===== src/rtl/radix3_bfly_pipe_pkg.sv =====
// rtl/radix3_bfly_pipe_pkg.sv - shared FFT constants for the radix-3 butterfly
// Purpose: default fractional width, radix-3 pipeline latency and the sqrt(3)/2
//          constant generator used by the butterfly and its constant multiplier.
// Ports:   none (package).
package radix3_bfly_pipe_pkg;

    localparam int KF_DEFAULT = 16;
    localparam int RADIX3_LAT = 4;

    // Bit-serial integer square root: floor(sqrt(x)) for x < 2^62.
    function automatic longint unsigned isqrt(input longint unsigned x);
        longint unsigned r;
        longint unsigned c;
        r = 64'd0;
        for (int i = 31; i >= 0; i--) begin
            c = r | (64'd1 << i);
            if (c * c <= x) begin
                r = c;
            end
        end
        return r;
    endfunction

    // round(sqrt(3)/2 * 2^kf) without real arithmetic:
    // floor(sqrt(3 * 4^kf)) = floor(2*K_exact), and round(v) = (floor(2v) + 1) >> 1.
    function automatic int unsigned k_sqrt3_2(input int kf);
        longint unsigned two_k;
        two_k = isqrt(64'd3 << (2 * kf));
        return 32'((two_k + 64'd1) >> 1);
    endfunction

    localparam int unsigned K_SQRT3_2 = k_sqrt3_2(KF_DEFAULT);

endpackage


===== src/rtl/radix3_bfly_pipe_if.sv =====
// rtl/radix3_bfly_pipe_if.sv - sample-set stream interface of the radix-3 butterfly
// Purpose: groups the input sample-set (in_valid, inv, a/b/c) and the output
//          sample-set (out_valid, x0/x1/x2) of the butterfly.
// Ports:   master drives in_valid/inv/a/b/c and observes out_valid/x*;
//          slave (the butterfly) is the reverse. Outputs are W+2 bits wide.
interface radix3_bfly_pipe_if #(
    parameter int W = 16
);
    localparam int OW = W + 2;

    logic                in_valid;
    logic                inv;
    logic signed [W-1:0] a_re;
    logic signed [W-1:0] a_img;
    logic signed [W-1:0] b_re;
    logic signed [W-1:0] b_img;
    logic signed [W-1:0] c_re;
    logic signed [W-1:0] c_img;

    logic                 out_valid;
    logic signed [OW-1:0] x0_re;
    logic signed [OW-1:0] x0_img;
    logic signed [OW-1:0] x1_re;
    logic signed [OW-1:0] x1_img;
    logic signed [OW-1:0] x2_re;
    logic signed [OW-1:0] x2_img;

    modport master (
        output in_valid, inv, a_re, a_img, b_re, b_img, c_re, c_img,
        input  out_valid, x0_re, x0_img, x1_re, x1_img, x2_re, x2_img
    );

    modport slave (
        input  in_valid, inv, a_re, a_img, b_re, b_img, c_re, c_img,
        output out_valid, x0_re, x0_img, x1_re, x1_img, x2_re, x2_img
    );

endinterface


===== src/rtl/radix3_bfly_pipe_k_mult.sv =====
// rtl/radix3_bfly_pipe_k_mult.sv - registered complex-by-real-constant multiply with rounding
// Purpose: t = round_half_up(d * K / 2^KF) per component, two register stages
//          (product, then rounded/truncated result). Reusable by other kernels.
// Ports:   clk, rst (async, active-high);
//          d_re, d_img  in  DW signed operand;
//          t_re, t_img  out DW signed result, valid two cycles after d.
module k_mult #(
    parameter int          DW = 17,
    parameter int          KF = 16,
    parameter int unsigned K  = 56756
) (
    input  logic                 clk,
    input  logic                 rst,
    input  logic signed [DW-1:0] d_re,
    input  logic signed [DW-1:0] d_img,
    output logic signed [DW-1:0] t_re,
    output logic signed [DW-1:0] t_img
);

    // |d| <= 2^(DW-1) and K < 2^KF keep the product and the rounding add inside PW.
    localparam int PW = DW + KF + 1;
    localparam logic signed [PW-1:0] K_P  = PW'(K);
    localparam logic signed [PW-1:0] HALF = PW'(64'd1 << (KF - 1));

    logic signed [PW-1:0] p_re;
    logic signed [PW-1:0] p_img;

    always_ff @(posedge clk or posedge rst) begin
        if (rst) begin
            p_re  <= '0;
            p_img <= '0;
            t_re  <= '0;
            t_img <= '0;
        end else begin
            p_re  <= PW'(d_re) * K_P;
            p_img <= PW'(d_img) * K_P;
            // Adding half then arithmetic shift = round half toward +inf.
            t_re  <= DW'((p_re + HALF) >>> KF);
            t_img <= DW'((p_img + HALF) >>> KF);
        end
    end

endmodule


===== src/rtl/radix3_bfly_pipe.sv =====
// rtl/radix3_bfly_pipe.sv - fully pipelined fixed-point radix-3 DFT butterfly
// Purpose: X0 = a+b+c, X1/X2 = a + b*W^k + c*W^2k with W = e^-+j2pi/3 chosen per
//          sample-set by inv; fixed latency RADIX3_LAT (4), one set per cycle.
// Ports:   clk, rst (async, active-high);
//          bus (slave): in_valid, inv, a/b/c (W signed) in;
//                       out_valid, x0/x1/x2 (W+2 signed) out.
module radix3_bfly_pipe
    import radix3_bfly_pipe_pkg::*;
#(
    parameter int W  = 16,
    parameter int KF = KF_DEFAULT
) (
    input logic               clk,
    input logic               rst,
    radix3_bfly_pipe_if.slave bus
);

    localparam int          DW = W + 1;
    localparam int          OW = W + 2;
    localparam int unsigned K  = k_sqrt3_2(KF);

    // Stage 1: sum/difference of b and c, a delayed
    logic signed [DW-1:0] s_re, s_img, d_re, d_img;
    logic signed [W-1:0]  a1_re, a1_img;

    // Stage 2: X0 and the real-axis term m = a - s/2
    logic signed [OW-1:0] x0_re2, x0_img2, m_re2, m_img2;

    // Stage 3: delay-matched to the constant multiplier output t
    logic signed [OW-1:0] x0_re3, x0_img3, m_re3, m_img3;
    logic signed [DW-1:0] t_re, t_img;

    // Stage 4: output registers
    logic signed [OW-1:0] x0_re_q, x0_img_q, x1_re_q, x1_img_q, x2_re_q, x2_img_q;

    // valid travels all four stages; inv is consumed by the stage-4 mux,
    // so its last tap is the stage-3 bit.
    logic [RADIX3_LAT-1:0] vld_sr;
    logic [RADIX3_LAT-2:0] inv_sr;

    always_ff @(posedge clk or posedge rst) begin
        if (rst) begin
            vld_sr <= '0;
            inv_sr <= '0;
        end else begin
            vld_sr <= {vld_sr[RADIX3_LAT-2:0], bus.in_valid};
            inv_sr <= {inv_sr[RADIX3_LAT-3:0], bus.inv};
        end
    end

    always_ff @(posedge clk or posedge rst) begin
        if (rst) begin
            s_re   <= '0;
            s_img  <= '0;
            d_re   <= '0;
            d_img  <= '0;
            a1_re  <= '0;
            a1_img <= '0;
        end else begin
            s_re   <= DW'(bus.b_re) + DW'(bus.c_re);
            s_img  <= DW'(bus.b_img) + DW'(bus.c_img);
            d_re   <= DW'(bus.b_re) - DW'(bus.c_re);
            d_img  <= DW'(bus.b_img) - DW'(bus.c_img);
            a1_re  <= bus.a_re;
            a1_img <= bus.a_img;
        end
    end

    always_ff @(posedge clk or posedge rst) begin
        if (rst) begin
            x0_re2  <= '0;
            x0_img2 <= '0;
            m_re2   <= '0;
            m_img2  <= '0;
            x0_re3  <= '0;
            x0_img3 <= '0;
            m_re3   <= '0;
            m_img3  <= '0;
        end else begin
            x0_re2  <= OW'(a1_re) + OW'(s_re);
            x0_img2 <= OW'(a1_img) + OW'(s_img);
            // cos(2pi/3) = -1/2; the arithmetic shift floors odd sums.
            m_re2   <= OW'(a1_re) - OW'(s_re >>> 1);
            m_img2  <= OW'(a1_img) - OW'(s_img >>> 1);
            x0_re3  <= x0_re2;
            x0_img3 <= x0_img2;
            m_re3   <= m_re2;
            m_img3  <= m_img2;
        end
    end

    // t = (b - c) * sin(2pi/3), produced at stage 3
    k_mult #(
        .DW (DW),
        .KF (KF),
        .K  (K)
    ) u_k_mult (
        .clk   (clk),
        .rst   (rst),
        .d_re  (d_re),
        .d_img (d_img),
        .t_re  (t_re),
        .t_img (t_img)
    );

    // Forward: X1 = m - j*t, X2 = m + j*t. Inverse swaps the two.
    always_ff @(posedge clk or posedge rst) begin
        if (rst) begin
            x0_re_q  <= '0;
            x0_img_q <= '0;
            x1_re_q  <= '0;
            x1_img_q <= '0;
            x2_re_q  <= '0;
            x2_img_q <= '0;
        end else begin
            x0_re_q  <= x0_re3;
            x0_img_q <= x0_img3;
            if (inv_sr[RADIX3_LAT-2]) begin
                x1_re_q  <= m_re3 - OW'(t_img);
                x1_img_q <= m_img3 + OW'(t_re);
                x2_re_q  <= m_re3 + OW'(t_img);
                x2_img_q <= m_img3 - OW'(t_re);
            end else begin
                x1_re_q  <= m_re3 + OW'(t_img);
                x1_img_q <= m_img3 - OW'(t_re);
                x2_re_q  <= m_re3 - OW'(t_img);
                x2_img_q <= m_img3 + OW'(t_re);
            end
        end
    end

    assign bus.out_valid = vld_sr[RADIX3_LAT-1];
    assign bus.x0_re     = x0_re_q;
    assign bus.x0_img    = x0_img_q;
    assign bus.x1_re     = x1_re_q;
    assign bus.x1_img    = x1_img_q;
    assign bus.x2_re     = x2_re_q;
    assign bus.x2_img    = x2_img_q;

endmodule


===== src/flat_wrapper.sv =====
// flat-port wrapper written by rule: the top's interface ports become plain ports
module radix3_bfly_pipe_flat import radix3_bfly_pipe_pkg::*;
#(
    parameter int W  = 16,
    parameter int KF = KF_DEFAULT
)
  (clk, rst, bus_in_valid, bus_inv, bus_a_re, bus_a_img, bus_b_re, bus_b_img, bus_c_re, bus_c_img, bus_out_valid, bus_x0_re, bus_x0_img, bus_x1_re, bus_x1_img, bus_x2_re, bus_x2_img);
  radix3_bfly_pipe_if #(.W(W)) bus_i ();
  input logic clk;
  input logic rst;
  input wire logic [$bits(bus_i.in_valid)-1:0] bus_in_valid;
  input wire logic [$bits(bus_i.inv)-1:0] bus_inv;
  input wire logic [$bits(bus_i.a_re)-1:0] bus_a_re;
  input wire logic [$bits(bus_i.a_img)-1:0] bus_a_img;
  input wire logic [$bits(bus_i.b_re)-1:0] bus_b_re;
  input wire logic [$bits(bus_i.b_img)-1:0] bus_b_img;
  input wire logic [$bits(bus_i.c_re)-1:0] bus_c_re;
  input wire logic [$bits(bus_i.c_img)-1:0] bus_c_img;
  output wire logic [$bits(bus_i.out_valid)-1:0] bus_out_valid;
  output wire logic [$bits(bus_i.x0_re)-1:0] bus_x0_re;
  output wire logic [$bits(bus_i.x0_img)-1:0] bus_x0_img;
  output wire logic [$bits(bus_i.x1_re)-1:0] bus_x1_re;
  output wire logic [$bits(bus_i.x1_img)-1:0] bus_x1_img;
  output wire logic [$bits(bus_i.x2_re)-1:0] bus_x2_re;
  output wire logic [$bits(bus_i.x2_img)-1:0] bus_x2_img;
  assign bus_i.in_valid = bus_in_valid;
  assign bus_i.inv = bus_inv;
  assign bus_i.a_re = bus_a_re;
  assign bus_i.a_img = bus_a_img;
  assign bus_i.b_re = bus_b_re;
  assign bus_i.b_img = bus_b_img;
  assign bus_i.c_re = bus_c_re;
  assign bus_i.c_img = bus_c_img;
  assign bus_out_valid = bus_i.out_valid;
  assign bus_x0_re = bus_i.x0_re;
  assign bus_x0_img = bus_i.x0_img;
  assign bus_x1_re = bus_i.x1_re;
  assign bus_x1_img = bus_i.x1_img;
  assign bus_x2_re = bus_i.x2_re;
  assign bus_x2_img = bus_i.x2_img;
  radix3_bfly_pipe #(.W(W), .KF(KF)) u_core (.clk(clk), .rst(rst), .bus(bus_i));
endmodule

===== config.mk =====
export PLATFORM = ihp-sg13g2
export DESIGN_NAME = radix3_bfly_pipe_flat
export DESIGN_NICKNAME = d
export VERILOG_FILES = /design/src/rtl/radix3_bfly_pipe_pkg.sv /design/src/rtl/radix3_bfly_pipe_if.sv /design/src/rtl/radix3_bfly_pipe_k_mult.sv /design/src/rtl/radix3_bfly_pipe.sv /design/src/flat_wrapper.sv
export SDC_FILE = /design/constraint.sdc
export NUM_CORES = 2
export LEC_CHECK = 0
export BUFFER_PORTS_ARGS = -buffer_cell sg13g2_buf_2
export CAP_MARGIN = 10
export CELL_PAD_IN_SITES_DETAIL_PLACEMENT = 1
export CELL_PAD_IN_SITES_GLOBAL_PLACEMENT = 1
export CORE_ASPECT_RATIO = 0.6
export CORE_MARGIN = 18
export CORE_UTILIZATION = 35
export CTS_CLUSTER_SIZE = 4
export DETAILED_ROUTE_END_ITERATION = 10
export PLACE_DENSITY_LB_ADDON = 0.1
export SKIP_LAST_GASP = 1
export SYNTH_ARGS = -nofsm -noshare
export SYNTH_HDL_FRONTEND = slang
export SYNTH_SLANG_ARGS = --single-unit

===== constraint.sdc =====
create_clock -name clk -period 11.65 [get_ports clk]
set_input_delay 1.165 -clock clk [delete_from_list [all_inputs] [get_ports clk]]
set_output_delay 1.165 -clock clk [all_outputs]
set_load 0.005 [all_outputs]

# Yosys cells after proc, flatten, opt, wreduce, memory -nomap -nowiden
# Cells that the tools add are included.
[classes]
muxes = 4
add_sub_neg = 14
mul = 2
[ops]
columns = ["operator", "count"]
rows = [
  ["two-way mux 18 bit", 4],
  ["subtractor 16 x 16 -> 17 bit", 4],
  ["adder 33 x 17 -> 33 bit (second input constant)", 2],
  ["multiplier 17 x 15 -> 31 bit (second input constant)", 2],
  ["adder 16 x 17 -> 18 bit", 2],
  ["adder 18 x 17 -> 18 bit", 2],
  ["subtractor 18 x 17 -> 18 bit", 2],
  ["adder 16 x 16 -> 17 bit", 2],
]
[totals]
regBits = 455
output_inout_bits = 109

# Depth between registers and ports, before layout
[depth]
ltp_word = 2
ltp_mapped = 29
ltp_nobuf = 20

# Cells and area by module
# Synthesis repeated with hierarchy kept, for this count alone.
[unflattened]
cells_unflattened = 5227
area_unflattened_um2 = 69126.3
[modules_own_cells]
columns = ["module", "cells_each", "area_each_um2", "n_inst"]
rows = [
  ["radix3_bfly_pipe", 2118, 34612.1, 1],
  ["k_mult", 3109, 34514.3, 1],
]

# Worst setup path after synthesis
# OpenSTA, ideal clock, no wires.
[synth_timing]
kind = "input-to-reg"
start = "in bus_c_re[0]"
end = "reg u_core.d_re[15]"
setup_ps = 124
path_slack_ps = 8044
path_stages = 21
arrival_time_ps = 3482
required_ps = 11526
path_cell_list = "buf_1 > nor2b_1 > o21ai_1 > a21oi_1 > a21oi_1 > o21ai_1 > a21oi_1 > o21ai_1 > a21o_1 > o21ai_1 > nand2_1 > a21oi_1 > o21ai_1 > a21oi_1 > nor2b_1 > a21oi_1 > o21ai_1 > a21oi_1 > o21ai_1 > a21oi_1 > xnor2_1"
[synth_between]
elab_chain_len = 1
[synth_rtl]
columns = ["element", "line", "text"]
rows = [
  ["from (decl)", "flat_wrapper.sv:17", "input wire logic [$bits(bus_i.c_re)-1:0] bus_c_re;"],
  ["subtractor 16 x 16 -> 17 bit", "radix3_bfly_pipe.sv:62", "d_re <= DW'(bus.b_re) - DW'(bus.c_re);"],
  ["to (signal assigned)", "radix3_bfly_pipe.sv:62", ""],
  ["to (decl)", "radix3_bfly_pipe.sv:23", "logic signed [DW-1:0] s_re, s_img, d_re, d_img;"],
]
# Every way passes these cells.

# Worst setup path after layout
[layout_timing]
start = "reg u_core.d_img[7]"
end = "reg u_core.u_k_mult.p_img[31]"
[layout_between]
elab_chain_len = 1
[layout_rtl]
columns = ["element", "line", "text"]
rows = [
  ["from (decl)", "radix3_bfly_pipe.sv:23", ""],
  ["from (signal assigned)", "radix3_bfly_pipe.sv:63", "d_img <= DW'(bus.b_img) - DW'(bus.c_img);"],
  ["multiplier 17 x 15 -> 31 bit", "radix3_bfly_pipe_k_mult.sv:36", "p_img <= PW'(d_img) * K_P;"],
  ["to (signal assigned)", "radix3_bfly_pipe_k_mult.sv:36", ""],
  ["to (decl)", "radix3_bfly_pipe_k_mult.sv:26", "logic signed [PW-1:0] p_img;"],
]
# Every way passes these cells.

==> Flow_metrics.wiki <==
{| class="wikitable"
! Metric !! Value
|-
| Number of antenna violations at the first check in global routing || 2
|-
| Cell at the slowest stage of the critical path || sg13g2_a221oi_1
|-
| Category of cells accounting for the largest share of critical-path delay || compound AO/OA/AOI/OAI gates
|-
| Cell Rows || 90
|-
| Via count || roughly 33000
|-
| Buffer count from post-CTS setup fixing || 0
|-
| Post-DR vias/cell || 6.44
|-
| IO Port Bufs || 208
|-
| Setup TNS Final || 0 ns
|-
| Signed area change from the synthesized netlist to the final layout || 6.50%
|-
| Register area share after synthesis || 0.301
|-
| Crit Path Category || flip-flop to flip-flop
|-
| Average wire per standard cell || 35.6 microns
|-
| RSZ-0062 raised after global routing || false
|-
| Max Cap Viol || 0
|-
| Unique cell type count in the Yosys netlist || 34
|-
| R2r setup slk || 6.83 ns
|-
| Proportion of layout cells with a drive suffix above 1 || 0.0677
|-
| Synth Net Count || 5264
|-
| Clock tree skew after final layout || ~0.056 ns
|-
| End point of the critical path || u_core.u_k_mult.p_img[31]
|-
| Root buf cell || sg13g2_buf_16
|-
| Insertion delay to the later sink of the worst-skew pair || 0.38 ns
|-
| FF-to-FF path depth || 23
|-
| Leftover overflow at the end of global routing || 0
|-
| Total number of yosys warnings || 1
|-
| Worst min-delay path class || flip-flop to flip-flop
|-
| Post-synthesis instance area || between 60000 and 70000 sq um
|-
| Global-route wire length before repair || between 200000 and 300000 microns
|-
| Crit path cell chain || buf_1, buf_1, xnor2_1, buf_1, xnor2_1, mux2_1, a21o_1, a221oi_1, xnor2_1, xnor2_1, xnor2_1, buf_1, o21ai_1, a21oi_1, a21o_1, nand4_1, nand3_1, a221oi_1, a21o_1, o21ai_1, o21ai_1, a21o_1, o21ai_1
|-
| Crit. path cell count || 23
|-
| Clock sinks || 421
|-
| CP dominant cell by count || sg13g2_xnor2_1
|-
| Number of synthesized register bits || roughly 420
|-
| Max-fanout violation count || 1
|-
| Cell count after synthesis || 5164
|-
| Count of H-tree levels built during CTS || 4
|-
| Placeable core region || 194000 sq um
|-
| Metal2 wire length || between 70000 and 80000 microns
|-
| Slew at the pin closest to its max-slew limit || 0.624 ns
|-
| Post-detailed-route count of antenna-violating nets || 0
|-
| Final worst path period share || 0.414
|-
| Worst Path Buf+Inv || 4
|-
| Largest fanout on the critical path || 8
|-
| Number of DRC violations after detailed routing || 0
|-
| Metal3 wirelength from detailed routing || 108000 microns
|-
| Status || finished with violations
|-
| Wire length after detailed routing || 183000 microns
|-
| DRC violation total after the first TritonRoute iteration || 1400
|-
| Num CTS Buffers || 123
|-
| Cells taking the most area after synthesis || sg13g2_dfrbpq_1 30%, sg13g2_xnor2_1 15%, sg13g2_o21ai_1 6.5%
|-
| Global placer's final weighted congestion || 0.510
|-
| Clock buffer depth || 3
|-
| Initial cell density of the core || 0.353
|-
| Critical path required time || approximately 12 ns
|-
| Die X-Extent || 607 microns
|-
| Total routing usage reported by global routing || 0.101
|-
| Leading area contributor after synthesis || sg13g2_dfrbpq_1
|-
| Die ar. || around 230000 sq um
|-
| Vias in the first global route || 36400
|-
| Fraction of post-synthesis cell area in the top cell type by area || 0.301
|-
| Vertical die dimension || 379 microns
|-
| Synth cell count leaders || 713 x sg13g2_xnor2_1, 506 x sg13g2_buf_1, 492 x sg13g2_o21ai_1
|-
| HPWL Detailed || 154000 microns
|-
| Cell with the most instances after synthesis || sg13g2_xnor2_1
|-
| Total of endpoints with negative setup slack in the final report || 0
|-
| Post-synth top flop || sg13g2_dfrbpq_1
|-
| # fillers || 13900
|-
| Crit end category || flip-flop
|-
| Worst slew margin relative to its limit || 0.751
|-
| Clock-pin slew reported for the worst setup and hold paths after clock tree synthesis || 0.02 ns
|-
| First drt pass iteration count || 4
|-
| CP max stage delay || 0.38 ns
|-
| Well-tap cell count || 0
|-
| Largest net degree at the start of global routing || 17
|-
| Nature of the critical path startpoint || flip-flop
|-
| I/O Pins || approximately 210
|-
| Number of gates resized after CTS || 0
|-
| Final number of max-transition violations || 0
|-
| Peak Freq || 207 MHz
|-
| Worst R2R End || u_core.u_k_mult.p_img[31]
|-
| Synthesized area per cell || 13.3 sq um
|-
| Origin of the worst setup path || u_core.d_img[7]
|-
| Endpoints failing hold || 0
|-
| Total Metal4 wirelength after detailed routing || about 970 microns
|-
| Min cycle time layout || 4.82 ns
|-
| Clock tree from TritonCTS || done
|-
| Number of buffers inserted by hold repair at cts || 0
|-
| Reg-to-reg critical path startpoint || u_core.d_img[7]
|-
| Violated checks || fanout limit
|-
| Worst EP arrival || ~5 ns
|-
| Net count of the finished layout || 5238
|}
## logic make-up after synthesis
family	Yosys count	synth area share
muxes	50	0.0132
and+or+nand+nor	1735	0.216
DFF	421	0.301
AOI/OAI and AO/OA	1208	0.178
xor gates and xnor gates	950	0.201
buffers and inverters	800	0.0909
## registers in the layout, indices dropped and copies added (netlist names), 18 cells and up
signal / cells
u_core.bus.x0_img: 18
u_core.bus.x0_re: 18
u_core.bus.x1_img: 18
u_core.bus.x2_re: 18
u_core.u_k_mult.p_img: 18
u_core.u_k_mult.p_re: 18
u_core.x0_img2: 18
u_core.x0_img3: 18
u_core.x0_re2: 18
u_core.x0_re3: 18
## metrics by stage
| step | instances | hold slack [ns] | utilization | setup WS (ns) | area (sq um) |
|---|---|---|---|---|---|
| 4_1_cts | 5143 | 0.0259 | 0.376 | 6.82 | 73000 |
| 6_report | 5146 | 0.184 | 0.376 | 6.83 | 73000 |
| 2_1_floorplan | 5164 | 0.184 | - | 3.20 | 68500 |
| 3_3_place_gp | 5012 | 0.184 | 0.346 | 7.00 | 67100 |
| 3_5_place_dp | 5012 | 0.185 | 0.346 | 7.04 | 67100 |
| 5_1_grt | 5146 | 0.114 | 0.376 | 6.27 | 73000 |
## worst min-delay path by stage
stage | from | end | slack, ns | depth (start not counted)
after floorplan | u_core.x0_img3[0] | u_core.bus.x0_img[0] | 0.18 | 0
after CTS | u_core.x0_img3[0] | u_core.bus.x0_img[0] | 0.03 | 0
final | u_core.x0_re3[12] | u_core.bus.x0_re[12] | 0.18 | 0
after detailed placement | u_core.x0_img3[10] | u_core.bus.x0_img[10] | 0.18 | 0
after global placement | u_core.x0_re3[13] | u_core.bus.x0_re[13] | 0.18 | 0
after global routing | u_core.x0_re3[6] | u_core.bus.x0_re[6] | 0.11 | 0
## layer usage
layer,vias to the layer above,track usage,share of wire
Metal5,-,0.000306,0.0011
Metal3,211,0.217,0.59
Metal1,17200,-,-
Metal2,15700,0.179,0.41
Metal4,8,0,0.0053
## placed cells by master (no fill, tap or decap), types with 101 or more instances in the layout
| cell | instances |
|---|---|
| sg13g2_xnor2_1 | 713 |
| sg13g2_o21ai_1 | 492 |
| sg13g2_nand2_1 | 478 |
| sg13g2_dfrbpq_1 | 421 |
| sg13g2_nor2_1 | 373 |
| sg13g2_a21oi_1 | 363 |
| sg13g2_buf_1 | 280 |
| sg13g2_xor2_1 | 237 |
| sg13g2_buf_2 | 208 |
| sg13g2_inv_1 | 160 |
| sg13g2_a21o_1 | 139 |
| sg13g2_nand3_1 | 137 |
| sg13g2_nand2b_1 | 135 |
| sg13g2_buf_16 | 129 |
| sg13g2_nor2b_1 | 126 |
| sg13g2_and2_1 | 125 |
| sg13g2_a22oi_1 | 119 |
| sg13g2_nor3_1 | 101 |
## worst register-to-register path, stage delays in order (launching register included)
cell and delay, ns:
sg13g2_dfrbpq_1 0.22, sg13g2_buf_1 0.18, sg13g2_buf_1 0.24, sg13g2_xnor2_1 0.20, sg13g2_buf_1 0.31, sg13g2_xnor2_1 0.37, sg13g2_mux2_1 0.24, sg13g2_a21o_1 0.14
sg13g2_a221oi_1 0.38, sg13g2_xnor2_1 0.28, sg13g2_xnor2_1 0.18, sg13g2_xnor2_1 0.18, sg13g2_buf_1 0.18, sg13g2_o21ai_1 0.20, sg13g2_a21oi_1 0.11, sg13g2_a21o_1 0.14
sg13g2_nand4_1 0.05, sg13g2_nand3_1 0.13, sg13g2_a221oi_1 0.36, sg13g2_a21o_1 0.20, sg13g2_o21ai_1 0.08, sg13g2_o21ai_1 0.11, sg13g2_a21o_1 0.13, sg13g2_o21ai_1 0.05
## final cells by class
type / count / area, sq um / share of cell area
inverter: 160 / 873 / 0.0120
clock inverter: 2 / 12.7 / 0.000174
timing repair buffer: 489 / 3940 / 0.0539
clock buffer: 129 / 5850 / 0.0802
sequential: 421 / 20600 / 0.283
antenna: 2 / 10.9 / 0.000149
multi-input combinational: 3943 / 41700 / 0.571
Power is not shown: default switching activity piles up to over one toggle a cycle in this logic, so the estimate is an artifact.
